This design was run with modified .lib files in place of the original ASAP7 PDK's. Gate delays, capacitances and power were changed (see the excerpt below), so these are not the results of the original ASAP7. The PDK's .lef, .gds and wire RC files are unchanged.

<file path="src/rtl/box_filter_pkg.sv">
// Shared types for the streaming 3x3 smoothing filter.
// Latency: n/a (types and constant helpers only).
// Backpressure: n/a.
//
// Contents: filter mode encoding, frame FSM states, accumulator width helper.
package box_filter_pkg;

  typedef enum logic [1:0] {
    MODE_BOX    = 2'b00,
    MODE_BYPASS = 2'b01,
    MODE_GAUSS  = 2'b10
  } mode_e;

  typedef enum logic [1:0] {
    FILL,
    RUN,
    EOL,
    FLUSH
  } state_e;

  // Nine taps of PIX_W bits (or a 16-weight kernel) fit in four extra bits.
  function automatic int sum_width(input int pix_w);
    return pix_w + 4;
  endfunction

endpackage

</file>
<file path="src/rtl/box_filter_stream_line_buffer.sv">
// One raster row of pixel storage for the smoothing window.
// Latency: read is combinational; write lands on the next clk edge.
// Backpressure: none; the caller decides when to write.
//
// Ports: clk; i_we write enable; i_addr column; i_wdata new pixel;
//        o_rdata old pixel at i_addr (read-before-write on the same column).
module line_buffer
  import box_filter_pkg::*;
#(
  parameter int PIX_W = 8,
  parameter int DEPTH = 128,
  parameter int AW    = 7
) (
  input  logic             clk,
  input  logic             i_we,
  input  logic [AW-1:0]    i_addr,
  input  logic [PIX_W-1:0] i_wdata,
  output logic [PIX_W-1:0] o_rdata
);

  logic [PIX_W-1:0] r_mem [DEPTH];

  assign o_rdata = r_mem[i_addr];

  always_ff @(posedge clk) begin
    if (i_we) begin
      r_mem[i_addr] <= i_wdata;
    end
  end

endmodule

</file>
<file path="src/rtl/box_filter_stream.sv">
// Streaming 3x3 smoothing filter (box mean / bypass / optional gaussian), edge-replicated borders.
// Latency: result registered 1 clk after the accepting input transfer.
// Backpressure: in_ready drops when the output register is full and stalled, and during EOL/FLUSH.
//
// Ports: clk, reset (sync, active-high); mode (sampled at pixel (0,0));
//        in_valid/in_ready/in_data input stream; out_valid/out_ready/out_data output stream;
//        out_sof marks output (0,0), out_eol marks the last column of each row.
// Build option: define GAUSS_EN to enable the 1-2-1 gaussian kernel on mode 2'b10.
module box_filter_stream
  import box_filter_pkg::*;
#(
  parameter int PIX_W = 8,
  parameter int IMG_W = 128,
  parameter int IMG_H = 128
) (
  input  logic             clk,
  input  logic             reset,
  input  logic [1:0]       mode,
  input  logic             in_valid,
  output logic             in_ready,
  input  logic [PIX_W-1:0] in_data,
  output logic             out_valid,
  input  logic             out_ready,
  output logic [PIX_W-1:0] out_data,
  output logic             out_sof,
  output logic             out_eol
);

  localparam int SUM_W = sum_width(PIX_W);
  localparam int AW    = $clog2(IMG_W);
  localparam int CW    = $clog2(IMG_W + 1);
  localparam int RW    = $clog2(IMG_H);
  localparam logic [CW-1:0] COL_LAST = CW'(IMG_W - 1);
  localparam logic [CW-1:0] COL_END  = CW'(IMG_W);
  localparam logic [RW-1:0] ROW_LAST = RW'(IMG_H - 1);

  state_e           r_state, w_state_nxt;
  logic [CW-1:0]    r_col;        // input column, or flush step 0..IMG_W
  logic [RW-1:0]    r_row;        // current input row
  logic [1:0]       r_mode;
  logic [PIX_W-1:0] r_win [3][3]; // [column left..right][row top..bottom]

  logic             r_out_valid, r_out_sof, r_out_eol;
  logic [PIX_W-1:0] r_out_data;

  logic             w_slot, w_fill_out, w_acc, w_step, w_emit, w_row_end;
  logic [PIX_W-1:0] w_lb0_rd, w_lb1_rd, w_res;
  logic [PIX_W-1:0] w_col [3];
  logic [PIX_W-1:0] w_win [3][3];
  logic [SUM_W-1:0] w_sum;
`ifdef GAUSS_EN
  logic [SUM_W-1:0] w_gsum;
`endif

  // lb0 holds the previous input row, lb1 the one before it.
  line_buffer #(.PIX_W(PIX_W), .DEPTH(IMG_W), .AW(AW)) u_lb0 (
    .clk(clk), .i_we(w_acc), .i_addr(r_col[AW-1:0]), .i_wdata(in_data), .o_rdata(w_lb0_rd)
  );
  line_buffer #(.PIX_W(PIX_W), .DEPTH(IMG_W), .AW(AW)) u_lb1 (
    .clk(clk), .i_we(w_acc), .i_addr(r_col[AW-1:0]), .i_wdata(w_lb0_rd), .o_rdata(w_lb1_rd)
  );

  assign w_slot     = out_ready | ~r_out_valid;
  assign w_fill_out = (r_row == RW'(1)) && (r_col == CW'(1));

  always_comb begin
    w_state_nxt = r_state;
    in_ready    = 1'b0;
    w_step      = 1'b0;
    w_emit      = 1'b0;
    w_row_end   = 1'b0;
    case (r_state)
      // Only pixel (1,1) of FILL creates a result, so only it needs a free output slot.
      FILL: in_ready = ~w_fill_out | w_slot;
      RUN:  in_ready = w_slot;
      EOL: begin
        if (w_slot) begin
          w_emit      = 1'b1;
          w_row_end   = 1'b1;
          w_state_nxt = (r_row == ROW_LAST) ? FLUSH : RUN;
        end
      end
      FLUSH: begin
        // Step 0 only primes the window; steps 1..IMG_W-1 emit; step IMG_W emits the last column.
        if (w_slot) begin
          if (r_col == COL_END) begin
            w_emit      = 1'b1;
            w_row_end   = 1'b1;
            w_state_nxt = FILL;
          end else begin
            w_step = 1'b1;
            w_emit = (r_col != '0);
          end
        end
      end
      default: w_state_nxt = FILL;
    endcase
    if (reset) begin
      in_ready = 1'b0;
    end
    w_acc = in_valid & in_ready;
    if (w_acc) begin
      w_step = 1'b1;
      if (r_state == FILL) begin
        if (w_fill_out) begin
          w_emit      = 1'b1;
          w_state_nxt = RUN;
        end
      end else begin
        w_emit = (r_col != '0);
        if (r_col == COL_LAST) begin
          w_state_nxt = EOL;
        end
      end
    end
  end

  // New window column: top/mid from the line buffers, bottom from the stream.
  // Row 1 replicates row 0 upward; flush replicates the last row downward.
  always_comb begin
    w_col[1] = w_lb0_rd;
    if (r_state == FLUSH) begin
      w_col[0] = w_lb1_rd;
      w_col[2] = w_lb0_rd;
    end else begin
      w_col[0] = (r_row == RW'(1)) ? w_lb0_rd : w_lb1_rd;
      w_col[2] = in_data;
    end
  end

  // Window seen by the arithmetic: the shifted-in view, or the right edge replicated.
  always_comb begin
    w_win[0] = r_win[1];
    w_win[1] = r_win[2];
    w_win[2] = w_row_end ? r_win[2] : w_col;
  end

  always_comb begin
    w_sum = '0;
`ifdef GAUSS_EN
    w_gsum = '0;
`endif
    for (int i = 0; i < 3; i++) begin
      for (int j = 0; j < 3; j++) begin
        w_sum = w_sum + SUM_W'(w_win[i][j]);
`ifdef GAUSS_EN
        w_gsum = w_gsum + (SUM_W'(w_win[i][j]) << ((i == 1 ? 1 : 0) + (j == 1 ? 1 : 0)));
`endif
      end
    end
    w_res = PIX_W'(w_sum / SUM_W'(9));
    if (r_mode == MODE_BYPASS) begin
      w_res = w_win[1][1];
    end
`ifdef GAUSS_EN
    else if (r_mode == MODE_GAUSS) begin
      w_res = PIX_W'(w_gsum >> 4);
    end
`endif
  end

  always_ff @(posedge clk) begin
    if (reset) begin
      r_state <= FILL;
      r_col   <= '0;
      r_row   <= '0;
      r_mode  <= MODE_BOX;
    end else begin
      r_state <= w_state_nxt;
      if (w_acc && r_state == FILL && r_row == '0 && r_col == '0) begin
        r_mode <= mode;
      end
      if (w_step) begin
        if (r_state != FLUSH && r_col == COL_LAST) begin
          r_col <= '0;
          if (r_state == FILL) begin
            r_row <= r_row + 1'b1;
          end
        end else begin
          r_col <= r_col + 1'b1;
        end
      end
      if (r_state == EOL && w_emit && r_row != ROW_LAST) begin
        r_row <= r_row + 1'b1;
      end
      if (r_state == FLUSH && w_row_end) begin
        r_col <= '0;
        r_row <= '0;
      end
    end
  end

  // Column 0 fills the whole window so column -1 replicates column 0.
  always_ff @(posedge clk) begin
    if (w_step) begin
      if (r_col == '0) begin
        r_win[0] <= w_col;
        r_win[1] <= w_col;
        r_win[2] <= w_col;
      end else begin
        r_win[0] <= r_win[1];
        r_win[1] <= r_win[2];
        r_win[2] <= w_col;
      end
    end
  end

  always_ff @(posedge clk) begin
    if (reset) begin
      r_out_valid <= 1'b0;
      r_out_data  <= '0;
      r_out_sof   <= 1'b0;
      r_out_eol   <= 1'b0;
    end else if (w_emit) begin
      r_out_valid <= 1'b1;
      r_out_data  <= w_res;
      r_out_sof   <= (r_state == FILL);
      r_out_eol   <= w_row_end;
    end else if (out_ready) begin
      r_out_valid <= 1'b0;
    end
  end

  assign out_valid = r_out_valid;
  assign out_data  = r_out_data;
  assign out_sof   = r_out_sof;
  assign out_eol   = r_out_eol;

endmodule

</file>
<file path="config.mk">
export PLATFORM = asap7
export DESIGN_NAME = box_filter_stream
export DESIGN_NICKNAME = d
export VERILOG_FILES = /design/src/rtl/box_filter_pkg.sv /design/src/rtl/box_filter_stream_line_buffer.sv /design/src/rtl/box_filter_stream.sv
export SDC_FILE = /design/constraint.sdc
export NUM_CORES = 2
export LEC_CHECK = 0
export ABC_CLOCK_PERIOD_IN_PS = 1570
export BUFFER_PORTS_ARGS = -buffer_cell BUFx4_ASAP7_75t_R
export CAP_MARGIN = 20
export CORE_ASPECT_RATIO = 0.9
export CORE_UTILIZATION = 45
export CORNER = TC
export CTS_CLUSTER_SIZE = 28
export DETAILED_ROUTE_END_ITERATION = 10
export HOLD_SLACK_MARGIN = 5.0
export PLACE_DENSITY = 0.59
export SETUP_SLACK_MARGIN = 15.0
export SLEW_MARGIN = 15
export SYNTH_ARGS = -nofsm -noshare
export SYNTH_HDL_FRONTEND = slang
export SYNTH_SLANG_ARGS = --single-unit
export TC_NLDM_LIB_FILES = /design/modified/asap7sc7p5t_AO_RVT_TT_nldm_211120.lib /design/modified/asap7sc7p5t_INVBUF_RVT_TT_nldm_220122.lib /design/modified/asap7sc7p5t_OA_RVT_TT_nldm_211120.lib /design/modified/asap7sc7p5t_SIMPLE_RVT_TT_nldm_211120.lib /design/modified/asap7sc7p5t_SEQ_RVT_TT_nldm_220123.lib
</file>
<file path="constraint.sdc">
# times in ps, capacitances in fF
create_clock -name clk -period 1570 [get_ports clk]
set_input_delay 157 -clock clk [delete_from_list [all_inputs] [get_ports clk]]
set_output_delay 157 -clock clk [all_outputs]
set_load 1 [all_outputs]
</file>
<file path="asap7_excerpts/config.mk">
# Excerpt of asap7/config.mk
# The design's config.mk overrides what is set with ?=.
export DONT_USE_CELLS          = *x1p*_ASAP7* *xp*_ASAP7*
export DONT_USE_CELLS          += SDF* ICG*
export MIN_ROUTING_LAYER       ?= M2
export MIN_CLK_ROUTING_LAYER   ?= M4
export MAX_ROUTING_LAYER       ?= M7
</file>
<file path="asap7_excerpts/tech.lef">
# Excerpt of asap7/lef/asap7_tech_1x_201209.lef
LAYER M1
  TYPE ROUTING ;
  DIRECTION VERTICAL ;
  PITCH 0.036 ;
  WIDTH 0.018 ;
END M1
LAYER M2
  TYPE ROUTING ;
  DIRECTION HORIZONTAL ;
  WIDTH 0.018 ;
  PITCH 0.045 0.036 ;
END M2
LAYER M3
  TYPE ROUTING ;
  DIRECTION VERTICAL ;
  PITCH 0.036 ;
  WIDTH 0.018 ;
END M3
LAYER M4
  TYPE ROUTING ;
  DIRECTION HORIZONTAL ;
  PITCH 0.048 ;
  WIDTH 0.024 ;
END M4
LAYER M5
  TYPE ROUTING ;
  DIRECTION VERTICAL ;
  PITCH 0.048 ;
  WIDTH 0.024 ;
END M5
LAYER M6
  TYPE ROUTING ;
  DIRECTION HORIZONTAL ;
  PITCH 0.064 ;
  WIDTH 0.032 ;
END M6
LAYER M7
  TYPE ROUTING ;
  DIRECTION VERTICAL ;
  PITCH 0.064 ;
  WIDTH 0.032 ;
  TYPE ROUTING ;
  DIRECTION VERTICAL ;
END M7
# Excerpt of asap7/lef/asap7sc7p5t_28_R_1x_220121a.lef
SITE asap7sc7p5t
  CLASS CORE ;
  SIZE 0.054 BY 0.270 ;
END asap7sc7p5t
</file>
<file path="asap7_excerpts/setRC.tcl">
# Excerpt of asap7/setRC.tcl
# Resistance in kohm and capacitance in fF, per um of wire. Final timing uses extracted values instead.
set_layer_rc -layer M2 -resistance 4.62311E-02 -capacitance 1.84542E-01
set_layer_rc -layer M3 -resistance 3.63251E-02 -capacitance 1.53955E-01
set_layer_rc -layer M4 -resistance 2.03083E-02 -capacitance 1.89434E-01
set_layer_rc -layer M5 -resistance 1.93005E-02 -capacitance 1.71593E-01
set_layer_rc -layer M6 -resistance 1.18619E-02 -capacitance 1.76146E-01
set_layer_rc -layer M7 -resistance 1.25311E-02 -capacitance 1.47030E-01
set_wire_rc -signal -resistance 3.23151E-02 -capacitance 1.73323E-01
set_wire_rc -clock -resistance 5.13971E-02 -capacitance 1.44549E-01
</file>
<file path="asap7_excerpts/modified/cells.lib">
/* Modified .lib (not the original ASAP7 values) */
/* Excerpt of the modified library that the flow read. Cells: for some kinds of gate, the type with
   the most instances after synthesis. Some cells of the worst setup path after synthesis are
   included. Some of that path's arcs have their delay table, with only the index points near the
   path's slews and loads. Where several tables fit an arc's edges, the slowest sets its delay;
   tables that set no delay on this path are left out. Further tables are examples, with their first
   few index points only. All files have the units and conditions of the first. Other cells,
   attributes and tables are omitted. */
/* /design/modified/asap7sc7p5t_AO_RVT_TT_nldm_211120.lib (modified) */
library (asap7sc7p5t_AO_RVT_TT_nldm_211120) {
  delay_model : table_lookup;
  capacitive_load_unit (1,ff);
  leakage_power_unit : "1pW";
  time_unit : "1ps";
  voltage_unit : "1V";
  nom_voltage : 0.7;
  lu_table_template (delay_template_7x7_x1) {
    variable_1 : input_net_transition;
    variable_2 : total_output_net_capacitance;
  }
  cell (AO21x1_ASAP7_75t_R) {
    area : 0.08748;
    leakage_power () {
      value : 103.133;
    }
    pin (Y) {
      direction : output;
      function : "(A1 * A2) + (B)";
    }
    pin (A1) {
      direction : input;
      capacitance : 0.711712;
      rise_capacitance : 0.711712;
      fall_capacitance : 0.700773;
    }
    pin (A2) {
      direction : input;
      capacitance : 0.729626;
      rise_capacitance : 0.729626;
      fall_capacitance : 0.729101;
    }
    pin (B) {
      direction : input;
      capacitance : 0.730543;
      rise_capacitance : 0.722573;
      fall_capacitance : 0.730543;
    }
  }
  cell (AOI221x1_ASAP7_75t_R) {
    area : 0.20412;
    pin (Y) {
      direction : output;
      function : "(!A1 * !B1 * !C) + (!A1 * !B2 * !C) + (!A2 * !B1 * !C) + (!A2 * !B2 * !C)";
      timing () {
        related_pin : "B2";
        timing_sense : negative_unate;
        timing_type : combinational;
        when : "(A1 * !A2 * B1 * !C)";
        cell_fall (delay_template_7x7_x1) {
          index_1 ("20, 40, 80");
          index_2 ("1.44, 2.88, 5.76");
          values ( \
            "23.2449, 32.6495, 51.1407", \
            "28.0207, 38.0732, 56.594", \
            "35.5354, 47.0855, 67.218" \
          );
        }
      }
    }
    pin (A1) {
      direction : input;
      capacitance : 1.12931;
      rise_capacitance : 1.10793;
      fall_capacitance : 1.12931;
    }
    pin (A2) {
      direction : input;
      capacitance : 1.06939;
      rise_capacitance : 1.05829;
      fall_capacitance : 1.06939;
    }
    pin (B1) {
      direction : input;
      capacitance : 1.12891;
      rise_capacitance : 1.11298;
      fall_capacitance : 1.12891;
    }
    pin (B2) {
      direction : input;
      capacitance : 1.07661;
      rise_capacitance : 1.06867;
      fall_capacitance : 1.07661;
    }
    pin (C) {
      direction : input;
      capacitance : 1.11265;
      rise_capacitance : 1.11265;
      fall_capacitance : 1.1117;
    }
  }
}
/* /design/modified/asap7sc7p5t_INVBUF_RVT_TT_nldm_220122.lib (modified) */
library (asap7sc7p5t_INVBUF_RVT_TT_nldm_211120) {
  lu_table_template (delay_template_7x7_x1) {
    variable_1 : input_net_transition;
    variable_2 : total_output_net_capacitance;
  }
  cell (BUFx2_ASAP7_75t_R) {
    area : 0.0729;
    leakage_power () {
      value : 120.055;
    }
    pin (Y) {
      direction : output;
      function : "A";
      timing () {
        related_pin : "A";
        timing_sense : positive_unate;
        timing_type : combinational;
        cell_fall (delay_template_7x7_x1) {
          index_1 ("10, 20, 40");
          index_2 ("2.88, 5.76, 11.52, 23.04");
          values ( \
            "15.0961, 18.5173, 24.8084, 37.0736", \
            "17.4324, 20.8101, 27.1675, 39.4267", \
            "21.724, 25.1587, 31.4752, 43.6798" \
          );
        }
      }
    }
    pin (A) {
      direction : input;
      capacitance : 0.582364;
      rise_capacitance : 0.582364;
      fall_capacitance : 0.582311;
    }
  }
  cell (INVx1_ASAP7_75t_R) {
    area : 0.04374;
    leakage_power () {
      value : 39.9039;
    }
    pin (Y) {
      direction : output;
      function : "!A";
      timing () {
        related_pin : "A";
        timing_sense : negative_unate;
        timing_type : combinational;
        cell_rise (delay_template_7x7_x1) {
          index_1 ("5, 10");
          index_2 ("0.72, 1.44, 2.88");
          values ( \
            "6.14736, 8.75871, 13.8622", \
            "7.74243, 10.3382, 15.4085" \
          );
        }
      }
    }
    pin (A) {
      direction : input;
      capacitance : 0.650924;
      rise_capacitance : 0.650924;
      fall_capacitance : 0.650629;
    }
  }
}
/* /design/modified/asap7sc7p5t_OA_RVT_TT_nldm_211120.lib (modified) */
library (asap7sc7p5t_OA_RVT_TT_nldm_211120) {
  lu_table_template (delay_template_7x7_x1) {
    variable_1 : input_net_transition;
    variable_2 : total_output_net_capacitance;
  }
  power_lut_template (power_template_7x7_x1) {
    variable_1 : input_transition_time;
    variable_2 : total_output_net_capacitance;
  }
  cell (OA21x2_ASAP7_75t_R) {
    area : 0.10206;
    leakage_power () {
      value : 216.943;
    }
    pin (Y) {
      direction : output;
      function : "(A1 * B) + (A2 * B)";
      internal_power () {
        related_pin : "B";
        when : "(!A1 * A2)";
        rise_power (power_template_7x7_x1) {
          index_1 ("5, 10, 20");
          index_2 ("1.44, 2.88, 5.76");
          values ( \
            "0.176781, 0.185324, 0.193991", \
            "0.173012, 0.181298, 0.190186", \
            "0.168753, 0.172589, 0.182243" \
          );
        }
      }
    }
    pin (A1) {
      direction : input;
      capacitance : 0.482575;
      rise_capacitance : 0.476016;
      fall_capacitance : 0.482575;
    }
    pin (A2) {
      direction : input;
      capacitance : 0.508855;
      rise_capacitance : 0.508014;
      fall_capacitance : 0.508855;
    }
    pin (B) {
      direction : input;
      capacitance : 0.498209;
      rise_capacitance : 0.498209;
      fall_capacitance : 0.491647;
    }
  }
  cell (OA31x2_ASAP7_75t_R) {
    area : 0.2187;
    pin (Y) {
      direction : output;
      function : "(A1 * B1) + (A2 * B1) + (A3 * B1)";
      timing () {
        related_pin : "A1";
        timing_sense : positive_unate;
        timing_type : combinational;
        cell_fall (delay_template_7x7_x1) {
          index_1 ("80, 160");
          index_2 ("2.88, 5.76");
          values ( \
            "37.1517, 42.8672", \
            "43.5667, 49.5652" \
          );
        }
      }
    }
    pin (A1) {
      direction : input;
      capacitance : 0.767128;
      rise_capacitance : 0.75304;
      fall_capacitance : 0.767128;
    }
    pin (A2) {
      direction : input;
      capacitance : 0.771096;
      rise_capacitance : 0.758419;
      fall_capacitance : 0.771096;
    }
    pin (A3) {
      direction : input;
      capacitance : 0.925367;
      rise_capacitance : 0.925367;
      fall_capacitance : 0.924088;
    }
    pin (B1) {
      direction : input;
      capacitance : 0.436566;
      rise_capacitance : 0.436566;
      fall_capacitance : 0.429823;
    }
  }
}
/* /design/modified/asap7sc7p5t_SIMPLE_RVT_TT_nldm_211120.lib (modified) */
library (asap7sc7p5t_SIMPLE_RVT_TT_nldm_211120) {
  lu_table_template (delay_template_7x7_x1) {
    variable_1 : input_net_transition;
    variable_2 : total_output_net_capacitance;
  }
  power_lut_template (power_template_7x7_x1) {
    variable_1 : input_transition_time;
    variable_2 : total_output_net_capacitance;
  }
  cell (AND2x2_ASAP7_75t_R) {
    area : 0.08748;
    leakage_power () {
      value : 100.357;
    }
    pin (Y) {
      direction : output;
      function : "(A * B)";
      timing () {
        related_pin : "A";
        timing_sense : positive_unate;
        timing_type : combinational;
        cell_rise (delay_template_7x7_x1) {
          index_1 ("5, 10");
          index_2 ("1.44, 2.88, 5.76");
          values ( \
            "21.5838, 25.5638, 32.4787", \
            "22.9292, 26.8972, 33.8388" \
          );
        }
      }
    }
    pin (A) {
      direction : input;
      capacitance : 0.613824;
      rise_capacitance : 0.613824;
      fall_capacitance : 0.597031;
    }
    pin (B) {
      direction : input;
      capacitance : 0.668429;
      rise_capacitance : 0.668052;
      fall_capacitance : 0.668429;
    }
  }
  cell (FAx1_ASAP7_75t_R) {
    area : 0.20412;
    leakage_power () {
      value : 176.117;
    }
    pin (CON) {
      direction : output;
      function : "(!A * !B) + (!A * !CI) + (!B * !CI)";
      timing () {
        related_pin : "A";
        timing_sense : negative_unate;
        timing_type : combinational;
        cell_rise (delay_template_7x7_x1) {
          index_1 ("5, 10, 20");
          index_2 ("0.72, 1.44, 2.88");
          values ( \
            "17.2921, 22.3646, 32.4543", \
            "18.7325, 23.8534, 33.9307", \
            "21.3098, 26.4244, 36.5418" \
          );
        }
      }
    }
    pin (SN) {
      direction : output;
      function : "(A * B * !CI) + (A * !B * CI) + (!A * B * CI) + (!A * !B * !CI)";
    }
    pin (A) {
      direction : input;
      capacitance : 2.00966;
      rise_capacitance : 2.00562;
      fall_capacitance : 2.00966;
    }
    pin (B) {
      direction : input;
      capacitance : 2.19638;
      rise_capacitance : 2.19545;
      fall_capacitance : 2.19638;
    }
    pin (CI) {
      direction : input;
      capacitance : 1.64391;
      rise_capacitance : 1.64153;
      fall_capacitance : 1.64391;
    }
  }
  cell (NAND2x1_ASAP7_75t_R) {
    area : 0.08748;
    leakage_power () {
      value : 83.9367;
    }
    pin (Y) {
      direction : output;
      function : "(!A) + (!B)";
      internal_power () {
        related_pin : "B";
        rise_power (power_template_7x7_x1) {
          index_1 ("5, 10");
          index_2 ("0.72, 1.44, 2.88");
          values ( \
            "0.215223, 0.223785, 0.230719", \
            "0.206756, 0.213464, 0.221223" \
          );
        }
      }
    }
    pin (A) {
      direction : input;
      capacitance : 0.92087;
      rise_capacitance : 0.92087;
      fall_capacitance : 0.887193;
    }
    pin (B) {
      direction : input;
      capacitance : 0.921008;
      rise_capacitance : 0.919624;
      fall_capacitance : 0.921008;
    }
  }
  cell (NAND2x2_ASAP7_75t_R) {
    area : 0.1458;
    pin (Y) {
      direction : output;
      function : "(!A) + (!B)";
      timing () {
        related_pin : "B";
        timing_sense : negative_unate;
        timing_type : combinational;
        cell_rise (delay_template_7x7_x1) {
          index_1 ("10, 20, 40");
          index_2 ("2.88, 5.76");
          values ( \
            "13.4792, 19.4146", \
            "17.0885, 23.0294", \
            "22.8729, 30.3829" \
          );
        }
      }
    }
    pin (A) {
      direction : input;
      capacitance : 1.78751;
      rise_capacitance : 1.78751;
      fall_capacitance : 1.71821;
    }
    pin (B) {
      direction : input;
      capacitance : 1.89675;
      rise_capacitance : 1.89547;
      fall_capacitance : 1.89675;
    }
  }
  cell (NOR2x1_ASAP7_75t_R) {
    area : 0.08748;
    leakage_power () {
      value : 82.0628;
    }
    pin (Y) {
      direction : output;
      function : "(!A * !B)";
      timing () {
        related_pin : "A";
        timing_sense : negative_unate;
        timing_type : combinational;
        cell_rise (delay_template_7x7_x1) {
          index_1 ("5, 10, 20");
          index_2 ("0.72, 1.44, 2.88");
          values ( \
            "11.4902, 14.9637, 21.8065", \
            "13.3517, 16.8526, 23.731", \
            "16.3073, 20.2029, 27.1182" \
          );
        }
      }
    }
    pin (A) {
      direction : input;
      capacitance : 1.28174;
      rise_capacitance : 1.23359;
      fall_capacitance : 1.28174;
    }
    pin (B) {
      direction : input;
      capacitance : 1.30199;
      rise_capacitance : 1.30199;
      fall_capacitance : 1.29883;
    }
  }
  cell (OR3x1_ASAP7_75t_R) {
    area : 0.08748;
    leakage_power () {
      value : 140.277;
    }
    pin (Y) {
      direction : output;
      function : "(A) + (B) + (C)";
      timing () {
        related_pin : "C";
        timing_sense : positive_unate;
        timing_type : combinational;
        cell_fall (delay_template_7x7_x1) {
          index_1 ("10, 20");
          index_2 ("0.72, 1.44");
          values ( \
            "28.2018, 31.6907", \
            "30.2276, 33.7117" \
          );
        }
      }
    }
    pin (A) {
      direction : input;
      capacitance : 0.573764;
      rise_capacitance : 0.573764;
      fall_capacitance : 0.57173;
    }
    pin (B) {
      direction : input;
      capacitance : 0.53647;
      rise_capacitance : 0.525491;
      fall_capacitance : 0.53647;
    }
    pin (C) {
      direction : input;
      capacitance : 0.536748;
      rise_capacitance : 0.524744;
      fall_capacitance : 0.536748;
    }
  }
  cell (XNOR2x2_ASAP7_75t_R) {
    area : 0.16038;
    leakage_power () {
      value : 338.248;
    }
    pin (Y) {
      direction : output;
      function : "(A * B) + (!A * !B)";
      timing () {
        related_pin : "A";
        timing_sense : positive_unate;
        timing_type : combinational;
        when : "B";
        cell_rise (delay_template_7x7_x1) {
          index_1 ("5, 10, 20");
          index_2 ("1.44, 2.88, 5.76");
          values ( \
            "25.0254, 29.2488, 36.5017", \
            "26.3449, 30.5677, 37.8221", \
            "28.914, 33.1229, 40.3502" \
          );
        }
      }
    }
    pin (A) {
      direction : input;
      capacitance : 0.855936;
      rise_capacitance : 0.852186;
      fall_capacitance : 0.855936;
    }
    pin (B) {
      direction : input;
      capacitance : 0.827506;
      rise_capacitance : 0.827506;
      fall_capacitance : 0.735478;
    }
  }
}
/* /design/modified/asap7sc7p5t_SEQ_RVT_TT_nldm_220123.lib (modified) */
library (asap7sc7p5t_SEQ_RVT_TT_nldm_220123) {
  lu_table_template (delay_template_7x7) {
    variable_1 : input_net_transition;
    variable_2 : total_output_net_capacitance;
  }
  power_lut_template (passive_power_template_7x1) {
    variable_1 : input_transition_time;
  }
  cell (DFFHQNx1_ASAP7_75t_R) {
    area : 0.2916;
    leakage_power () {
      value : 234.332;
    }
    pin (QN) {
      direction : output;
      function : "IQN";
      timing () {
        related_pin : "CLK";
        timing_sense : non_unate;
        timing_type : rising_edge;
        cell_fall (delay_template_7x7) {
          index_1 ("5, 10");
          index_2 ("0.72, 1.44, 2.88");
          values ( \
            "31.7776, 35.4404, 41.2614", \
            "32.9947, 36.6565, 42.4782" \
          );
        }
      }
    }
    pin (CLK) {
      direction : input;
      capacitance : 0.59342;
      rise_capacitance : 0.593084;
      fall_capacitance : 0.59342;
      internal_power () {
        when : "(!D * !QN)";
        fall_power (passive_power_template_7x1) {
          index_1 ("5, 10");
          values ( \
            "0.837802, 0.832791" \
          );
        }
      }
    }
    pin (D) {
      direction : input;
      capacitance : 0.698528;
      rise_capacitance : 0.698528;
      fall_capacitance : 0.694632;
    }
    ff (IQN,IQNN) {
      clocked_on : "CLK";
      next_state : "!D";
    }
  }
}
</file>
# results with the modified .lib
* Cells and area after synthesis, for the excerpt's cell types *
instances and area
  cell type         count  total area (µm²)
  DFFHQNx1          2133   621.983
  NAND2x1           1960   171.461
  OA21x2            1907   194.628
  AO21x1            1868   163.413
  BUFx2             1145   83.470
  AND2x2            741    64.823
  INVx1             543    23.751
  NOR2x1            257    22.482
  OR3x1             139    12.160
  FAx1              54     11.022
  XNOR2x2           11     1.764
  AOI221x1          6      1.225
  OA31x2            5      1.094
  NAND2x2           1      0.146
  other types (29)  1265   141.513
  total             12035  1514.935

* Slew, load and delay along the worst setup path after synthesis *
Ideal clock, no wire load.

start of the path
  path kind = register -> register
  launch clock arrival = 0.0 ps

arcs
  cell type        pins       edge in and out  slew at the input (ps)  load (fF)  arc delay (ps)  output arrival (ps)
  DFFHQNx1         CLK to QN  rise to fall     0.0                     1.23       33.2            33.2
  BUFx2            A to Y     fall to fall     16.2                    6.17       20.4            53.6
  BUFx2            A to Y     fall to fall     16.3                    6.08       20.3            73.9
  BUFx2            A to Y     fall to fall     16.1                    6.68       20.9            94.8
  BUFx2            A to Y     fall to fall     17.3                    7.99       22.7            117.4
  BUFx2            A to Y     fall to fall     20.1                    7.32       22.6            140.0
  BUFx2            A to Y     fall to fall     18.7                    5.36       20.1            160.1
  OA211x2          B to Y     fall to fall     14.6                    0.48       33.5            193.6
  OA21x2           A1 to Y    fall to fall     11.6                    0.73       22.4            216.0
  AO21x1           B to Y     fall to fall     8.4                     0.45       23.0            238.9
  OA211x2          A2 to Y    fall to fall     9.4                     0.54       28.4            267.4
  OR3x1            C to Y     fall to fall     11.7                    0.34       26.7            294.1
  [23 not listed]  -          -                -                       -          -               -
  AO32x1           B1 to Y    fall to fall     46.9                    1.94       51.7            1112.8
  AO22x2           B1 to Y    fall to fall     22.6                    1.30       34.8            1147.6
  OR4x2            C to Y     fall to fall     13.1                    4.63       54.0            1201.6
  NAND2x2          B to Y     fall to rise     27.8                    4.56       23.2            1224.8
  AOI221x1         B2 to Y    rise to fall     29.1                    3.85       41.3            1266.1
  OA31x2           A1 to Y    fall to fall     90.7                    3.63       39.5            1305.6
  OA211x2          A2 to Y    fall to fall     19.5                    0.69       31.6            1337.2
  BUFx3            A to Y     fall to fall     12.2                    3.59       14.5            1351.7
  OA211x2          A2 to Y    fall to fall     8.3                     1.45       30.5            1382.2
  AOI21x1          B to Y     fall to rise     14.7                    1.14       16.8            1399.0
  AOI211x1         A2 to Y    rise to fall     21.1                    0.95       23.7            1422.7
  OAI21x1          A1 to Y    fall to rise     29.6                    0.70       16.0            1438.8

end of the path
  arrival time = 1438.8 ps
  data required time = 1555.1 ps
  path slack = 116.3 ps

# results with the modified .lib
==> impl_metrics.ini <==
[cells_and_area]
drive_gt1_frac = 0.351
final_common_cell = DFFHQNx1
layout.nets = 11600
diodes = 0
n_fill_cell = 16200
mostFrequentLayoutCells = DFFHQNx1, NAND2x1, OA21x2, AO21x1, AND2x2
area_growth_pct = 3.18

[route]
wl_per_cell_um = 3.36
vias = 108000
first_pass_iters = 6
first_iter_violations = 2526
ant_nets = 0
wl_um = 41100
avgViaCountPerCell = 8.86
drc = 0

[synthesis]
ys_seq_area_frac = 0.411
synthFlopType = DFFHQNx1
yosys_warnings = 1
syn-num-nets = 12100
synthArstFlopShare = 0
ys_ff_latch = 2133
synth.distinct_cells = 43
syn_area_sq_um = 1510
synth_cells = 12000
avgSynthCellArea_sq_um = 0.126

[global_routing]
grt_max_degree = 86
grtUsagem3 = 0.252
grt-ovfl-total = 0
globalRoute.busiestLayer = M2
gr-usage-m2 = 0.342
grt_use_total = 0.131
grt_pass1_vias = 91600
grt_pass1_wl_um = 58500
use_m4 = 0.0330

[die]
dieWidth_um = 63.2
rows = 203
pin_count = 26
coreArea_sq_um = 3350
die_h_um = 57.0
initial_core_util = 0.452
fp.dieArea_sq_um = 3600

[clocking]
cts_sinks = 2133
cts_root_buf = BUFx16f
clockBufferDepth = 4
clock_latency_ps = 90
h-tree-depth = 3
cts_tree = built
ctsHoldBuffers = 0
clk_pin_slew_ps = 13
numCtsBuffers = 120

[worst_setup_path]
regToRegSetupSlack_ps = 15
cp.arrival_ps = 1624
endpoint = out_data[0]
critical_path_class = reg -> reg
worstPathRequired_ps = 1639
cp-start-kind = flop
reg2reg_to = out_data[0]
worst-r2r-cell-count = 47
worst-path-max-fanout = 56
endpoint_kind = flop
cpMostUsedCell = AO21x1
cp_slowest_stage_delay_ps = 67
cp_slowest_cell = FAx1

[run]
cap_violations = 0

[timing]
fmax_mhz = 643
min_period_ps = 1555
finClkSkew_ps = 15.2
period_share = 0.990
hold_viol = 0
hold_slack_ps = 43.1
drv_slew = 0
final-setup-viol-count = 0
worst_pin_slew_ps = 309
relSlewSlack = 0.0347

[hold_path]
hold_depth = 1
hold_class = reg -> reg

[placement]
place_congestion = 0.598
hpwl_um = 25400
io_buffers = 25

[run_status]
status = complete, no violations
==> kinds of logic (layout without fill, tap and decap cells) <==
logic type	count (synthesis)	count (layout)	synth area share
AO/OA/AOI/OAI	4626	4626	0.305
flip-flops	2133	2133	0.411
AND/OR/NAND/NOR	3500	3500	0.203
XOR/XNOR	22	22	0.00233
adder cells (fa/ha/maj)	61	61	0.00788
buffers and inverters	1693	1264	0.0711
==> through the flow <==
| stage | utilization | instances | TNS, ps | area [sq um] | setup slack [ps] |
|---|---|---|---|---|---|
| final | 0.467 | 12200 | 0 | 1560 | 15.0 |
| after global routing | 0.467 | 12200 | -7.53 | 1560 | -7.53 |
| after CTS | 0.464 | 12100 | 0 | 1550 | 19.9 |
| after detailed placement | 0.446 | 11900 | -91.2 | 1490 | -55.5 |
| after global placement | 0.445 | 11900 | -88.9 | 1490 | -56.9 |
| after floorplan | - | 12000 | 0 | 1510 | 116 |
==> critical path, delay by kind of cell (launching register included) <==
family	cells	cell delay, ps
AND/OR/NAND/NOR	10	350
buffers and inverters	9	151
adder cells (fa/ha/maj)	6	261
flip-flops	1	49
AO/OA/AOI/OAI	22	661
==> flip-flops by register name, summed over array words and instances, names as in the netlist, named ones only <==
name,flops
u_lb0.r_mem,1024
r_col,8
out_data,8
out_sof,1
r_state,2
r_win,48
u_lb1.r_mem,1024
r_mode,2
out_valid,1
r_row,7
out_eol,1
==> cell type report <==
cell class / count / area, sq um / share of cell area
clock buffers: 135 / 53.3 / 0.0341
well taps: 611 / 17.8 / 0.0114
flip-flops and latches: 2133 / 622 / 0.398
inverters: 543 / 24.0 / 0.0153
clock inverters: 77 / 6.39 / 0.00409
repair buffers: 509 / 53.7 / 0.0344
multi-input cells: 8209 / 786 / 0.503
==> worst min path at each step <==
stage	slack [ps]	start	to
6_report	43	u_lb1.r_mem[88][4]	u_lb1.r_mem[88][4]
5_1_grt	44	u_lb1.r_mem[51][0]	u_lb1.r_mem[51][0]
4_1_cts	43	u_lb1.r_mem[88][4]	u_lb1.r_mem[88][4]
3_5_place_dp	43	u_lb1.r_mem[88][4]	u_lb1.r_mem[88][4]
3_3_place_gp	42	u_lb1.r_mem[88][4]	u_lb1.r_mem[88][4]
2_1_floorplan	41	u_lb1.r_mem[88][4]	u_lb1.r_mem[88][4]
==> metal layers <==
layer  routed length (um)  part of all wire  up-vias
M7                      0                 0        -
M6                      0                 0        0
M5                    537             0.013        2
M4                   4690              0.11      358
M3                  18900              0.46     6882
M2                  16900              0.41    61900
M1                      -                 -    39100
==> cell usage after synthesis (17+ instances only) <==
cell type | count | share of area
OAI21x1 | 56 | 0.0043
OA211x2 | 519 | 0.040
INVx1 | 543 | 0.016
BUFx2 | 1145 | 0.055
AO221x1 | 18 | 0.0017
OA21x2 | 1907 | 0.13
DFFHQNx1 | 2133 | 0.41
AOI21x1 | 192 | 0.015
OR3x1 | 139 | 0.0080
NAND2x1 | 1960 | 0.11
FAx1 | 54 | 0.0073
AOI211x1 | 34 | 0.0039
AND2x2 | 741 | 0.043
OR2x2 | 106 | 0.0061
AND3x1 | 246 | 0.014
NOR2x1 | 257 | 0.015
AND4x1 | 17 | 0.0011
AO21x1 | 1868 | 0.11
==> repair_timing <==
| item | 4_1_cts | 5_1_grt |
|---|---|---|
| setup buffers | 15 | 50 |
| gates resized for setup | 2 | 20 |
| gates cloned | 0 | 2 |
| pin swaps | 9 | 50 |
| endpoints found under the setup margin | 2 | 3 |
Power is left out: the tool's default activity adds up to more than one toggle a clock period on the data nets, which glitch-free logic cannot reach.
